[config.mk]
export PLATFORM = asap7
export DESIGN_NAME = region_switch_ctrl_flat
export DESIGN_NICKNAME = d
export VERILOG_FILES = /design/src/rtl/region_switch_ctrl_pkg.sv /design/src/rtl/region_switch_ctrl_if.sv /design/src/rtl/region_switch_ctrl_gamepad_rx.sv /design/src/rtl/region_switch_ctrl.sv /design/src/flat_wrapper.sv
export SDC_FILE = /design/constraint.sdc
export NUM_CORES = 1
export LEC_CHECK = 0
export BUFFER_PORTS_ARGS = -buffer_cell BUFx3_ASAP7_75t_R
export CAP_MARGIN = 20
export CORE_MARGIN = 2.5
export CORE_UTILIZATION = 45
export CORNER = TC
export CTS_BUF_LIST = BUFx8_ASAP7_75t_R BUFx16f_ASAP7_75t_R
export CTS_CLUSTER_DIAMETER = 30
export DETAILED_ROUTE_END_ITERATION = 12
export MAX_ROUTING_LAYER = M5
export PLACE_DENSITY_LB_ADDON = 0.12
export REMOVE_ABC_BUFFERS = 1
export SETUP_SLACK_MARGIN = 40.0
export SYNTH_ARGS = -nofsm -noshare
export SYNTH_HDL_FRONTEND = slang
export SYNTH_HIERARCHICAL = 1
export SYNTH_MINIMUM_KEEP_SIZE = 0
export SYNTH_SLANG_ARGS = --single-unit
[constraint.sdc]
# times in ps, capacitances in fF
create_clock -name clk -period 520 [get_ports clk]
set_clock_uncertainty 10 [all_clocks]
set_input_delay 52 -clock clk [delete_from_list [all_inputs] [get_ports clk]]
set_output_delay 52 -clock clk [all_outputs]
set_load 0.5 [all_outputs]
[src/rtl/region_switch_ctrl_pkg.sv]
// Shared types for the region switch controller: button bit map, FSM states, combo decode.
package region_switch_ctrl_pkg;

  localparam int unsigned BTN_W = 12;
  localparam int unsigned RW    = 2;

  localparam int unsigned BTN_B      = 0;
  localparam int unsigned BTN_Y      = 1;
  localparam int unsigned BTN_SELECT = 2;
  localparam int unsigned BTN_START  = 3;
  localparam int unsigned BTN_UP     = 4;
  localparam int unsigned BTN_DOWN   = 5;
  localparam int unsigned BTN_LEFT   = 6;
  localparam int unsigned BTN_RIGHT  = 7;
  localparam int unsigned BTN_A      = 8;
  localparam int unsigned BTN_X      = 9;
  localparam int unsigned BTN_L      = 10;
  localparam int unsigned BTN_R      = 11;

  typedef logic [BTN_W-1:0] buttons_t;
  typedef logic [RW-1:0]    region_t;

  typedef enum logic [2:0] {
    ST_IDLE,
    ST_ARM,
    ST_FIRE,
    ST_RST,
    ST_WAIT_REL
  } state_t;

  typedef enum logic [1:0] {
    DIR_UP,
    DIR_DOWN,
    DIR_LEFT,
    DIR_RIGHT
  } dir_t;

  typedef struct packed {
    logic valid;
    dir_t dir;
  } combo_t;

  // A combo needs every modifier held plus exactly one d-pad direction.
  function automatic combo_t decode_combo(buttons_t b, buttons_t mask);
    combo_t     c;
    logic [3:0] d;
    d       = {b[BTN_RIGHT], b[BTN_LEFT], b[BTN_DOWN], b[BTN_UP]};
    c.valid = ((b & mask) == mask) && $onehot(d);
    c.dir   = DIR_UP;
    if (d[1]) c.dir = DIR_DOWN;
    if (d[2]) c.dir = DIR_LEFT;
    if (d[3]) c.dir = DIR_RIGHT;
    return c;
  endfunction

endpackage

[src/rtl/region_switch_ctrl_if.sv]
// Pad, cartridge and status signals of the region switch controller.
interface region_switch_ctrl_if;
  import region_switch_ctrl_pkg::*;

  logic     gamepad_clk;
  logic     gamepad_latch;
  logic     gamepad_data;
  logic     cart_valid;
  region_t  cart_region;
  region_t  region_out;
  logic     auto_mode;
  logic     d4_en;
  logic     cic_reset;
  logic [1:0] led;

  modport master (
    output gamepad_clk, gamepad_latch, gamepad_data, cart_valid, cart_region,
    input  region_out, auto_mode, d4_en, cic_reset, led
  );

  modport slave (
    input  gamepad_clk, gamepad_latch, gamepad_data, cart_valid, cart_region,
    output region_out, auto_mode, d4_en, cic_reset, led
  );
endinterface

[src/rtl/region_switch_ctrl_gamepad_rx.sv]
// SNES pad serial receiver: synchronises the async pad lines and emits one 12-button frame per 16 clocks.
module region_switch_ctrl_gamepad_rx
  import region_switch_ctrl_pkg::*;
(
  input  logic     clk,
  input  logic     rst,
  input  logic     gamepad_clk,
  input  logic     gamepad_latch,
  input  logic     gamepad_data,
  output logic     frame_valid,
  output buttons_t buttons
);

  logic [2:0] clk_sync;
  logic [2:0] latch_sync;
  logic [1:0] data_sync;
  logic [4:0] bit_cnt;
  buttons_t   shift;
  logic       clk_rise;
  logic       latch_rise;

  assign clk_rise   = clk_sync[1]   & ~clk_sync[2];
  assign latch_rise = latch_sync[1] & ~latch_sync[2];

  // bit_cnt parks at 16 after a full frame so stray clocks cannot start a new one without a latch.
  always_ff @(posedge clk or posedge rst) begin
    if (rst) begin
      clk_sync    <= '0;
      latch_sync  <= '0;
      data_sync   <= '1;
      bit_cnt     <= 5'd16;
      shift       <= '0;
      buttons     <= '0;
      frame_valid <= 1'b0;
    end else begin
      clk_sync    <= {clk_sync[1:0], gamepad_clk};
      latch_sync  <= {latch_sync[1:0], gamepad_latch};
      data_sync   <= {data_sync[0], gamepad_data};
      frame_valid <= 1'b0;
      if (latch_rise) begin
        bit_cnt <= '0;
      end else if (clk_rise && bit_cnt < 5'd16) begin
        if (bit_cnt < 5'd12) shift[bit_cnt[3:0]] <= ~data_sync[1];
        bit_cnt <= bit_cnt + 5'd1;
        if (bit_cnt == 5'd15) begin
          frame_valid <= 1'b1;
          buttons     <= shift;
        end
      end
    end
  end

endmodule

[src/rtl/region_switch_ctrl.sv]
// Hold-to-confirm pad combo region selector with CIC reset pulse and D4 patch enable.
// Optional LED blink pattern: define REGION_SWITCH_LED_BLINK_EN.
module region_switch_ctrl
  import region_switch_ctrl_pkg::*;
#(
  parameter int unsigned NUM_REGIONS = 3,
  parameter buttons_t    COMBO_MASK  = 12'hC0C,
  parameter int unsigned HOLD_FRAMES = 60,
  parameter int unsigned RST_CYCLES  = 2000000,
  parameter int unsigned DEF_REGION  = 0
`ifdef REGION_SWITCH_LED_BLINK_EN
  ,
  parameter int unsigned CLK_HZ      = 21_477_272
`endif
) (
  input logic clk,
  input logic rst,
  region_switch_ctrl_if.slave bus
);

  localparam int unsigned HW = $clog2(HOLD_FRAMES + 1);
  localparam int unsigned PW = $clog2(RST_CYCLES + 1);
  localparam logic [HW-1:0] HOLD_MAX   = HW'(HOLD_FRAMES);
  localparam logic [PW-1:0] PULSE_LAST = PW'(RST_CYCLES - 1);
  localparam region_t LAST_REGION = region_t'(NUM_REGIONS - 1);
  localparam region_t DEF         = region_t'(DEF_REGION);

  logic     frame_valid;
  buttons_t buttons;
  combo_t   combo;

  state_t        state;
  dir_t          dir;
  logic [HW-1:0] hold_cnt;
  logic [PW-1:0] pulse_cnt;
  region_t       region_idx;
  region_t       region_eff;
  logic          auto_q;
  logic          d4_q;
  logic          cic_q;

  region_switch_ctrl_gamepad_rx rx (
    .clk          (clk),
    .rst          (rst),
    .gamepad_clk  (bus.gamepad_clk),
    .gamepad_latch(bus.gamepad_latch),
    .gamepad_data (bus.gamepad_data),
    .frame_valid  (frame_valid),
    .buttons      (buttons)
  );

  always_comb combo = decode_combo(buttons, COMBO_MASK);

  always_ff @(posedge clk or posedge rst) begin
    if (rst) begin
      state      <= ST_IDLE;
      dir        <= DIR_UP;
      hold_cnt   <= '0;
      pulse_cnt  <= '0;
      region_idx <= DEF;
      auto_q     <= 1'b0;
      d4_q       <= 1'b1;
      cic_q      <= 1'b0;
    end else begin
      case (state)
        ST_IDLE: if (frame_valid && combo.valid) begin
          state    <= ST_ARM;
          hold_cnt <= HW'(1);
          dir      <= combo.dir;
        end
        ST_ARM: begin
          if (hold_cnt >= HOLD_MAX) begin
            state <= ST_FIRE;
          end else if (frame_valid) begin
            if (combo.valid && combo.dir == dir) begin
              hold_cnt <= hold_cnt + 1'b1;
            end else begin
              state    <= ST_IDLE;
              hold_cnt <= '0;
            end
          end
        end
        ST_FIRE: begin
          hold_cnt <= '0;
          case (dir)
            DIR_RIGHT: begin
              region_idx <= (region_idx == LAST_REGION) ? '0 : region_idx + 1'b1;
              auto_q     <= 1'b0;
            end
            DIR_LEFT: begin
              region_idx <= (region_idx == '0) ? LAST_REGION : region_idx - 1'b1;
              auto_q     <= 1'b0;
            end
            DIR_UP:  auto_q <= ~auto_q;
            default: d4_q   <= ~d4_q;
          endcase
          if (dir == DIR_DOWN) begin
            state <= ST_WAIT_REL;
          end else begin
            state     <= ST_RST;
            cic_q     <= 1'b1;
            pulse_cnt <= '0;
          end
        end
        ST_RST: begin
          if (pulse_cnt == PULSE_LAST) begin
            cic_q <= 1'b0;
            state <= ST_WAIT_REL;
          end else begin
            pulse_cnt <= pulse_cnt + 1'b1;
          end
        end
        ST_WAIT_REL: if (frame_valid && (buttons & COMBO_MASK) == '0) state <= ST_IDLE;
        default: state <= ST_IDLE;
      endcase
    end
  end

  // Out-of-range cartridge codes fall back to the manual index.
  always_comb begin
    region_eff = region_idx;
    if (auto_q && bus.cart_valid && int'(bus.cart_region) < int'(NUM_REGIONS))
      region_eff = bus.cart_region;
  end

  assign bus.region_out = region_eff;
  assign bus.auto_mode  = auto_q;
  assign bus.d4_en      = d4_q;
  assign bus.cic_reset  = cic_q;

`ifdef REGION_SWITCH_LED_BLINK_EN
  localparam int unsigned QTR = (CLK_HZ / 4 > 0) ? CLK_HZ / 4 : 1;
  localparam int unsigned TW  = $clog2(QTR + 1);

  logic [TW-1:0] tick;
  logic [3:0]    step;
  logic [3:0]    steps_on;

  // Each quarter-second step alternates on/off for region+1 blinks, then four dark steps.
  always_comb steps_on = {1'b0, region_eff, 1'b0} + 4'd2;

  always_ff @(posedge clk or posedge rst) begin
    if (rst) begin
      tick <= '0;
      step <= '0;
    end else if (tick == TW'(QTR - 1)) begin
      tick <= '0;
      step <= (step >= steps_on + 4'd3) ? '0 : step + 4'd1;
    end else begin
      tick <= tick + 1'b1;
    end
  end

  assign bus.led = {auto_q, (step < steps_on) && !step[0]};
`else
  assign bus.led = region_eff;
`endif

endmodule

[src/flat_wrapper.sv]
// flat-port wrapper written by rule: the top's interface ports become plain ports
module region_switch_ctrl_flat import region_switch_ctrl_pkg::*;
#(
  parameter int unsigned NUM_REGIONS = 3,
  parameter buttons_t    COMBO_MASK  = 12'hC0C,
  parameter int unsigned HOLD_FRAMES = 60,
  parameter int unsigned RST_CYCLES  = 2000000,
  parameter int unsigned DEF_REGION  = 0

)
  (clk, rst, bus_gamepad_clk, bus_gamepad_latch, bus_gamepad_data, bus_cart_valid, bus_cart_region, bus_region_out, bus_auto_mode, bus_d4_en, bus_cic_reset, bus_led);
  region_switch_ctrl_if bus_i ();
  input logic clk;
  input logic rst;
  input wire logic [$bits(bus_i.gamepad_clk)-1:0] bus_gamepad_clk;
  input wire logic [$bits(bus_i.gamepad_latch)-1:0] bus_gamepad_latch;
  input wire logic [$bits(bus_i.gamepad_data)-1:0] bus_gamepad_data;
  input wire logic [$bits(bus_i.cart_valid)-1:0] bus_cart_valid;
  input wire logic [$bits(bus_i.cart_region)-1:0] bus_cart_region;
  output wire logic [$bits(bus_i.region_out)-1:0] bus_region_out;
  output wire logic [$bits(bus_i.auto_mode)-1:0] bus_auto_mode;
  output wire logic [$bits(bus_i.d4_en)-1:0] bus_d4_en;
  output wire logic [$bits(bus_i.cic_reset)-1:0] bus_cic_reset;
  output wire logic [$bits(bus_i.led)-1:0] bus_led;
  assign bus_i.gamepad_clk = bus_gamepad_clk;
  assign bus_i.gamepad_latch = bus_gamepad_latch;
  assign bus_i.gamepad_data = bus_gamepad_data;
  assign bus_i.cart_valid = bus_cart_valid;
  assign bus_i.cart_region = bus_cart_region;
  assign bus_region_out = bus_i.region_out;
  assign bus_auto_mode = bus_i.auto_mode;
  assign bus_d4_en = bus_i.d4_en;
  assign bus_cic_reset = bus_i.cic_reset;
  assign bus_led = bus_i.led;
  region_switch_ctrl #(.NUM_REGIONS(NUM_REGIONS), .COMBO_MASK(COMBO_MASK), .HOLD_FRAMES(HOLD_FRAMES), .RST_CYCLES(RST_CYCLES), .DEF_REGION(DEF_REGION)) u_core (.clk(clk), .rst(rst), .bus(bus_i));
endmodule
==> results_dict.tcl, run 1 <==
set metrics [dict create \
    relSlewSlack_pct 39.1 \
    ir_worst_vdd_mv 2.93 \
    std_cell_rows 40 \
    clock_path_buffers 2 \
    cp-start-kind "flop" \
    r2r_setup_slack_ps 128 \
    port_buffers 14 \
    status "complete, no violations" \
    drc_errors 0 \
    cts_sinks 67 \
    leakagePower_nw 46.7 \
    final_nets 473 \
    grtUsageTotal_pct 5.78 \
    clk_pin_slew_ps 14 \
    initial_core_util_pct 46.3 \
    die_width_um 16.1 \
    vias_per_cell 6.63 \
    h-tree-depth 3 \
    grtUsagem2_pct 9.96 \
    core_area_um2 119 \
    cp.arrival_ps 416 \
    tightest_slew_ps 195 \
    antennaDiodeCount 0 \
    grt_pass1_wl_mm 1.55 \
    cts_root_buf "BUFx8" \
    syn_inst 388 \
    finalMaxSlewViolations 0 \
    power_density_nw_per_um2 4160 \
    io_pins 15 \
    wl_um 905 \
    routed-via-count 3640 \
    seq_area_um2 25.4 \
    yosysWarnings 34 \
    synth_area_per_cell_um2 0.142 \
    finalCritPeriodShare_pct 75.4 \
    busiest_layer "M2" \
    fillers 632 \
    grt.overflow.total 0 \
    wl_per_cell_um 1.65 \
    setup.worst_path.class "flop to flop" \
    final_area_um2 62.4 \
    rsz0062_at_grt "no" \
    m3_usage_pct 8.62 \
    post-route-min-period_ps 392 \
    cts_tree "done" \
    fin_util_pct 52.4 \
    cts_buffers 9 \
    grt_pass1_vias 3296 \
    ant_nets 0 \
    hold_class "input pin to flop" \
    dieHeight_um 16.1 \
    hold_violations 0 \
    die-area_um2 258 \
    placed_area_um2 60.0 \
    crit_required_ps 544 \
    synth_area_um2 55.1 \
    hpwl_um 670 \
    routabilityCongestion 0.578 \
    grt_max_degree 25 \
    finalSetupTns_ps 0 \
    worstSkewPairLatency_ps 53 \
    cp-end-kind "flop" \
    path_max_fanout 8 \
    multi_input_area_um2 25.2 \
    drive_gt1_share_pct 24.5 \
    m4_usage_pct 1.39 \
    clock.fmax_mhz 2550 \
    max-cap-violations 0 \
    area_growth_syn_to_layout_pct 13.3 \
    drtIter0Drc 92 \
    first_pass_iters 3 \
    report.final.setup_viol 0 \
]
## final cells by class
class	instances	area share (%)
tap	80	3.74
sequential	67	40.7
multi-input combinational	240	40.4
inverter	60	4.28
tie	67	4.70
timing repair buffer	20	2.73
clock inverter	4	0.351
clock buffer	11	3.08
## final timing paths
kind                       cells after the start                endpoint                    from
max                                            6    u_core/pulse_cnt[19]     u_core/pulse_cnt[2]
min                                            2   u_core/rx/clk_sync[0]         bus_gamepad_clk
max reg2reg                                    6    u_core/pulse_cnt[19]     u_core/pulse_cnt[2]
min reg2reg                                    1  u_core/rx/data_sync[1]  u_core/rx/data_sync[0]
max in group asynchronous                      3    u_core/pulse_cnt[13]                     rst
min in group asynchronous                      2    u_core/rx/buttons[7]                     rst
## state kept, by name, summed over array words and instances (netlist names), 3 cells and up
name and cells:
u_core/hold_cnt 6, u_core/pulse_cnt 21, u_core/rx/bit_cnt 5, u_core/rx/buttons 8, u_core/rx/clk_sync 3, u_core/rx/latch_sync 3, u_core/rx/shift 8, u_core/state 3
## report_power, final
| part | internal [W] | total [W] | leakage, nW | switching [W] |
|---|---|---|---|---|
| combinational | 0.0000113 | 0.0000268 | 34.0 | 0.0000155 |
| sequential | 0.0000999 | 0.000106 | 9.83 | 0.00000568 |
| clock | 0.0000732 | 0.000127 | 2.81 | 0.0000540 |
| total | 0.000184 | 0.000260 | 46.7 | 0.0000752 |
## cells in the final DEF (no fill, tap or decap)
cell type	count
DFFASRHQNx1	67
TIEHIx1	67
INVx1	59
OA21x2	31
OR3x1	19
AO21x1	19
AND3x1	19
BUFx3	17
NAND2x1	17
OR4x1	16
OR2x2	15
OAI21x1	15
NOR2x1	12
BUFx8	11
OR5x1	11
AND4x1	11
OA211x2	10
AND2x2	8
XNOR2x2	7
AOI211x1	6
AOI21x1	5
AND5x1	5
INVx2	4
BUFx2	3
NOR3x1	3
XOR2x2	3
OAI22x1	2
INVx3	1
AO31x2	1
AOI22x1	1
NAND2x2	1
OR4x2	1
AND3x4	1
AND4x2	1
## critical path, stage by stage, from the launching register on
cell and delay (ps):
DFFASRHQNx1 74, OR5x1 69, OR5x1 67, OR4x1 69, OR4x1 45, AO21x1 25, AOI21x1 13
## per-layer routing
metal  wire length (um)  vias up  share of wire (%)
M1                    -     1430                  -
M7                    0        -                  0
M2                  378     2070                 42
M4                   53       16                5.9
M3                  452      124                 50
M5                   21        0                2.3
M6                    0        0                  0
## stage by stage
stage | setup WS, ps | hold WS (ps) | std cells | total power, W
3_3_place_gp | 131 | 36.8 | 531 | 0.000134
6_report | 128 | 5.55 | 549 | 0.000260
2_1_floorplan | 143 | 31.6 | 434 | 0.000129
3_5_place_dp | 129 | 37.3 | 531 | 0.000134
4_1_cts | 127 | 2.90 | 549 | 0.000262
5_1_grt | 118 | 2.90 | 549 | 0.000269
## repair_timing
action | in CTS | in global routing
gates resized for setup | 0 | 0
setup buffers | 0 | 0
endpoints found under the hold margin | 3 | 0
hold buffers | 3 | 0
No activity file was read; power rests on OpenSTA's default activity.
==> run 2, diff against run 1 <==
==> constraint.sdc (replaced) <==
# times in ps, capacitances in fF
create_clock -name clk -period 370 [get_ports clk]
set_clock_uncertainty 10 [all_clocks]
set_input_delay 37 -clock clk [delete_from_list [all_inputs] [get_ports clk]]
set_output_delay 37 -clock clk [all_outputs]
set_load 0.5 [all_outputs]
==> run 2 against run 1 <==
Effect of this change: routed wire length grew 5.6%; sequential cell count unchanged; largest power group unchanged; clock-buffer cell count grew 1; worst hold slack worse by 1.1 ps; sequential power is 38% higher; global-route usage up 0.19 points; clock power grew 46%.
==> results_dict.tcl, run 2 (synthesized netlist as in run 1, its figures left out) <==
set metrics [dict create \
    crit_top_cell "OR5x1" \
    cp-start-kind "flop" \
    worstSkewPairLatency_ps 53 \
    grt_pass1_wl_mm 1.59 \
    ant_nets 0 \
    path_buf_inv 0 \
    final_cell_mix "DFFASRHQNx1, TIEHIx1, INVx1" \
    area_growth_syn_to_layout_pct 17.2 \
    max-cap-violations 0 \
    cts_sinks 67 \
    clk_pin_slew_ps 14 \
    relSlewSlack_pct 50.8 \
    port_buffers 14 \
    initial_core_util_pct 46.3 \
    crit_required_ps 393 \
    power_density_nw_per_um2 5780 \
    die_width_um 16.1 \
    cp-end-kind "flop" \
    drc_errors 0 \
    drive_gt1_share_pct 28.4 \
    clock_path_buffers 2 \
    hold_violations 0 \
    r2r_cells 6 \
    antennaDiodeCount 0 \
    rr_startpoint "u_core/pulse_cnt[4]" \
    wl_per_cell_um 1.68 \
    hold_class "input pin to asynchronous set/reset pin" \
    routed-via-count 3667 \
    h-tree-depth 3 \
    wl_um 956 \
    grt_max_degree 27 \
    dieHeight_um 16.1 \
    tightest_slew_ps 157 \
    r2r_setup_slack_ps 32 \
    largest_reg_flops 21 \
    path_max_fanout 8 \
    report.final.setup_viol 0 \
    core_area_um2 119 \
    ir_worst_vdd_mv 2.70 \
    die-area_um2 258 \
    finalMaxSlewViolations 0 \
    cp.arrival_ps 361 \
    placed_area_um2 61.5 \
    finalCritPeriodShare_pct 91.3 \
    drtIter0Drc 65 \
    first_pass_iters 3 \
    top_regs "u_core/pulse_cnt x21, u_core/rx/buttons x8, u_core/rx/shift x8" \
    grt_pass1_vias 3367 \
    max_stage_delay_ps 66 \
    slowest_stage "OR4x2" \
    cts_root_buf "BUFx8" \
    setup.worst_path.class "flop to flop" \
    max_flop_register "u_core/pulse_cnt" \
    grt.overflow.total 0 \
    cts_tree "done" \
    r2r-end "u_core/pulse_cnt[19]" \
    rsz0062_at_grt "yes" \
    grtUsageTotal_pct 5.97 \
    final_area_um2 64.5 \
    io_pins 15 \
    crit_path_cell_trace "OR5x1, OR5x1, OR4x2, OR4x1, AO21x1, AOI21x1" \
    vias_per_cell 6.43 \
    std_cell_rows 40 \
    post-route-min-period_ps 338 \
    final_nets 494 \
    leakagePower_nw 51.2 \
    fin_util_pct 54.2 \
    routabilityCongestion 0.579 \
    hpwl_um 710 \
    clock.fmax_mhz 2960 \
    cts_buffers 9 \
    cpLargestDelayFamily "simple AND/OR/NAND/NOR gates" \
    status "complete, no violations" \
]
## run 2: area by class of cell
type	count	area, um^2
tap	80	2.33
tie	67	2.93
clock inverter	3	0.160
multi-input combinational	240	25.3
timing repair buffer	41	3.65
inverter	60	2.67
fill	679	54.5
clock buffer	12	2.10
sequential	67	25.4
## run 2: how the worst max path moves through the flow
stage	from	endpoint	slack, ps	cells past startpoint
after floorplan	u_core/pulse_cnt[2]	u_core/pulse_cnt[19]	-7	6
after global placement	u_core/pulse_cnt[4]	u_core/pulse_cnt[19]	27	6
after detailed placement	u_core/pulse_cnt[4]	u_core/pulse_cnt[19]	24	6
after CTS	u_core/pulse_cnt[0]	u_core/pulse_cnt[19]	35	6
after global routing	u_core/pulse_cnt[4]	u_core/pulse_cnt[19]	27	6
final	u_core/pulse_cnt[4]	u_core/pulse_cnt[19]	32	6
## run 2: stage by stage
stage / cells / setup WS, ps / power (W) / hold WS [ps] / TNS, ps
6_report: 570 / 32.3 / 0.000373 / 4.49 / 0
5_1_grt: 570 / 26.9 / 0.000388 / 4.68 / 0
4_1_cts: 567 / 35.0 / 0.000377 / 5.45 / 0
3_5_place_dp: 546 / 24.3 / 0.000190 / 31.2 / 0
3_3_place_gp: 546 / 27.2 / 0.000190 / 31.1 / 0
2_1_floorplan: 434 / -7.40 / 0.000182 / 16.6 / -7.40
## run 2: repair_timing
item	4_1_cts	5_1_grt
endpoints found under the hold margin	3	0
pin swaps	4	4
setup buffers	0	3
resized for setup	1	2
hold buffers	6	0
endpoints found under the setup margin	8	15
## run 2: metal layers
layer | routed length [um] | vias to the layer above | GRT usage [%]
M7 | 0 | - | -
M6 | 0 | 0 | -
M5 | 15 | 0 | 1.26
M4 | 58 | 13 | 1.63
M3 | 488 | 114 | 9.28
M2 | 394 | 2068 | 10.1
M1 | - | 1472 | -
## run 2: where the power goes
part / leakage [nW] / internal, W / total [W] / switching, W
Clock: 2.99 / 0.000111 / 0.000185 / 0.0000739
Combinational: 38.4 / 0.0000173 / 0.0000421 / 0.0000248
Sequential: 9.83 / 0.000140 / 0.000146 / 0.00000565
Total: 51.2 / 0.000269 / 0.000373 / 0.000104
==> run 3, diff against run 2 <==
==> constraint.sdc (replaced) <==
# times in ps, capacitances in fF
create_clock -name clk -period 370 [get_ports clk]
set_clock_uncertainty 10 [all_clocks]
set_input_delay 74 -clock clk [delete_from_list [all_inputs] [get_ports clk]]
set_output_delay 74 -clock clk [all_outputs]
set_load 0.5 [all_outputs]
==> run 3 against run 2 <==
Effect of this change: setup slack improved by 2.5 ps; highest routed layer unchanged; critical endpoint unchanged; cell count decreased by 0.18%; final area decreased by 0.20%; sequential cell count did not move.
==> results_dict.tcl, run 3 (synthesized netlist as in run 1, its figures left out) <==
set metrics [dict create \
    report.final.setup_viol 0 \
    cp-end-kind "flop" \
    m4RoutedLength_um 57 \
    initial_core_util_pct 46.3 \
    crit_path_cell_trace "OR5x1, OR5x1, OR4x2, OR4x1, AO21x1, AOI21x1" \
    cp-start-kind "flop" \
    post-route-min-period_ps 335 \
    multi_input_area_um2 25.2 \
    die_width_um 16.1 \
    antennaDiodeCount 0 \
    first_pass_iters 3 \
    hold_buffers 0 \
    final_nets 492 \
    core_area_um2 119 \
    cp.arrival_ps 359 \
    crit_top_cell "OR5x1" \
    worst_slack_ps 34.8 \
    combPwrFrac_pct 11.0 \
    wl_per_cell_um 1.65 \
    max-cap-violations 0 \
    cts_root_buf "BUFx8" \
    grt_pass1_vias 3422 \
    leakagePower_nw 51.4 \
    die-area_um2 258 \
    std_cell_rows 40 \
    finalNonFillerCells 569 \
    dieHeight_um 16.1 \
    hold_class "input pin to flop" \
    tightest_slew_ps 170 \
    top_regs "u_core/pulse_cnt x21, u_core/rx/buttons x8, u_core/rx/shift x8" \
    power_frac_clock_pct 49.9 \
    r2r_setup_slack_ps 35 \
    whs_ps 9.84 \
    wl_um 941 \
    setup.worst_path.class "flop to flop" \
    hold_depth 1 \
    h-tree-depth 3 \
    status "complete, no violations" \
    dp_cells 547 \
    min-delay-start "bus_gamepad_latch" \
    fillers 660 \
    crit_required_ps 394 \
    ant_nets 0 \
    grt_max_degree 27 \
    seq_power_share_pct 39.1 \
    max_flop_register "u_core/pulse_cnt" \
    finalMaxSlewViolations 0 \
    r2r_cells 6 \
    routabilityCongestion 0.580 \
    finalCritPeriodShare_pct 90.6 \
    clock_path_buffers 2 \
    final_area_um2 64.4 \
    drtIter0Drc 87 \
    largest_reg_flops 21 \
    seq_area_um2 25.4 \
    area_growth_syn_to_layout_pct 16.9 \
    hpwl_um 707 \
    holdPathEnd "u_core/rx/latch_sync[0]" \
    clk_pin_slew_ps 14 \
    slowest_stage "OR4x2" \
    port_buffers 14 \
    rsz0062_at_grt "yes" \
    top_layer "M5" \
    placed_area_um2 61.5 \
    grt.overflow.total 0 \
    routed-via-count 3719 \
    p_sw_share_pct 28.0 \
    grtUsageTotal_pct 5.95 \
    fin_util_pct 54.1 \
    ir_worst_vdd_mv 2.74 \
    total_switching_power_w 0.000105 \
    io_pins 15 \
    cts_sinks 67 \
    r2r-end "u_core/pulse_cnt[19]" \
    rr_startpoint "u_core/pulse_cnt[4]" \
    cts_tree "done" \
    pre_cts_ws_ps 21.7 \
    vias_per_cell 6.54 \
    drive_gt1_share_pct 27.6 \
    wl_m3_um 464 \
    path_max_fanout 8 \
    hold_violations 0 \
    power_density_nw_per_um2 5800 \
    cts_buffers 9 \
    max_stage_delay_ps 63 \
    intPower_w 0.000269 \
    clock.fmax_mhz 2980 \
    final_cell_mix "DFFASRHQNx1, TIEHIx1, INVx1" \
    worstSkewPairLatency_ps 54 \
    relSlewSlack_pct 46.8 \
    drc_errors 0 \
    grt_pass1_wl_mm 1.60 \
    wl_m2_um 400 \
]
==> run 3: cell count changes in the layout (fill, tap and decap cells not counted), sizes merged <==
cell and delta:
BUF -2, INV +1
==> run 3: layout make-up <==
class                   count  share of cell area (%)
clock buffers              12                    3.26
clock inverters             4                   0.317
inverters                  60                    4.14
multi-input cells         240                    39.2
flip-flops and latches     67                    39.4
well taps                  80                    3.62
tie cells                  67                    4.55
repair buffers             39                    5.48
==> run 3: worst max-delay path, delay by kind of cell (launching register included) <==
family	cells	cell delay, ps
DFF	1	60
and+or+nand+nor	4	209
AOI/OAI and AO/OA	2	37
==> run 3: worst max path at each step <==
stage / startpoint / to / slack, ps / depth (start not counted)
finish: u_core/pulse_cnt[4] / u_core/pulse_cnt[19] / 35 / 6
floorplan: u_core/pulse_cnt[2] / u_core/pulse_cnt[19] / -7 / 6
detailed placement: u_core/pulse_cnt[4] / u_core/pulse_cnt[19] / 22 / 6
global placement: u_core/pulse_cnt[4] / u_core/pulse_cnt[19] / 27 / 6
CTS: u_core/pulse_cnt[0] / u_core/pulse_cnt[19] / 34 / 6
global route: u_core/pulse_cnt[4] / u_core/pulse_cnt[19] / 28 / 6
==> run 3: repair_timing <==
item | CTS | global route
hold endpoints to repair | 0 | 0
setup endpoints to repair | 8 | 14
pin swaps | 4 | 2
gates resized for setup | 1 | 0
setup buffers | 1 | 5
==> run 3: power groups by stage <==
stage	Combinational, W	Sequential (W)	Clock, W
after floorplan	0.0000315	0.000150	0
after global placement	0.0000408	0.000149	0
after detailed placement	0.0000411	0.000149	0
after CTS	0.0000412	0.000146	0.000189
after global routing	0.0000439	0.000147	0.000198
final	0.0000411	0.000146	0.000186
==> run 3: metal layers <==
metal  vias up  track usage [%]
M7           -                -
M1        1469                -
M4          18             1.48
M2        2101             10.2
M6           0                -
M3         131             9.12
M5           0             1.38
==> run 3: stage by stage <==
| step | power, W | setup TNS, ps |
|---|---|---|
| final | 0.000374 | 0 |
| after global routing | 0.000388 | 0 |
| after CTS | 0.000377 | 0 |
| after detailed placement | 0.000190 | 0 |
| after global placement | 0.000190 | 0 |
| after floorplan | 0.000182 | -7.40 |
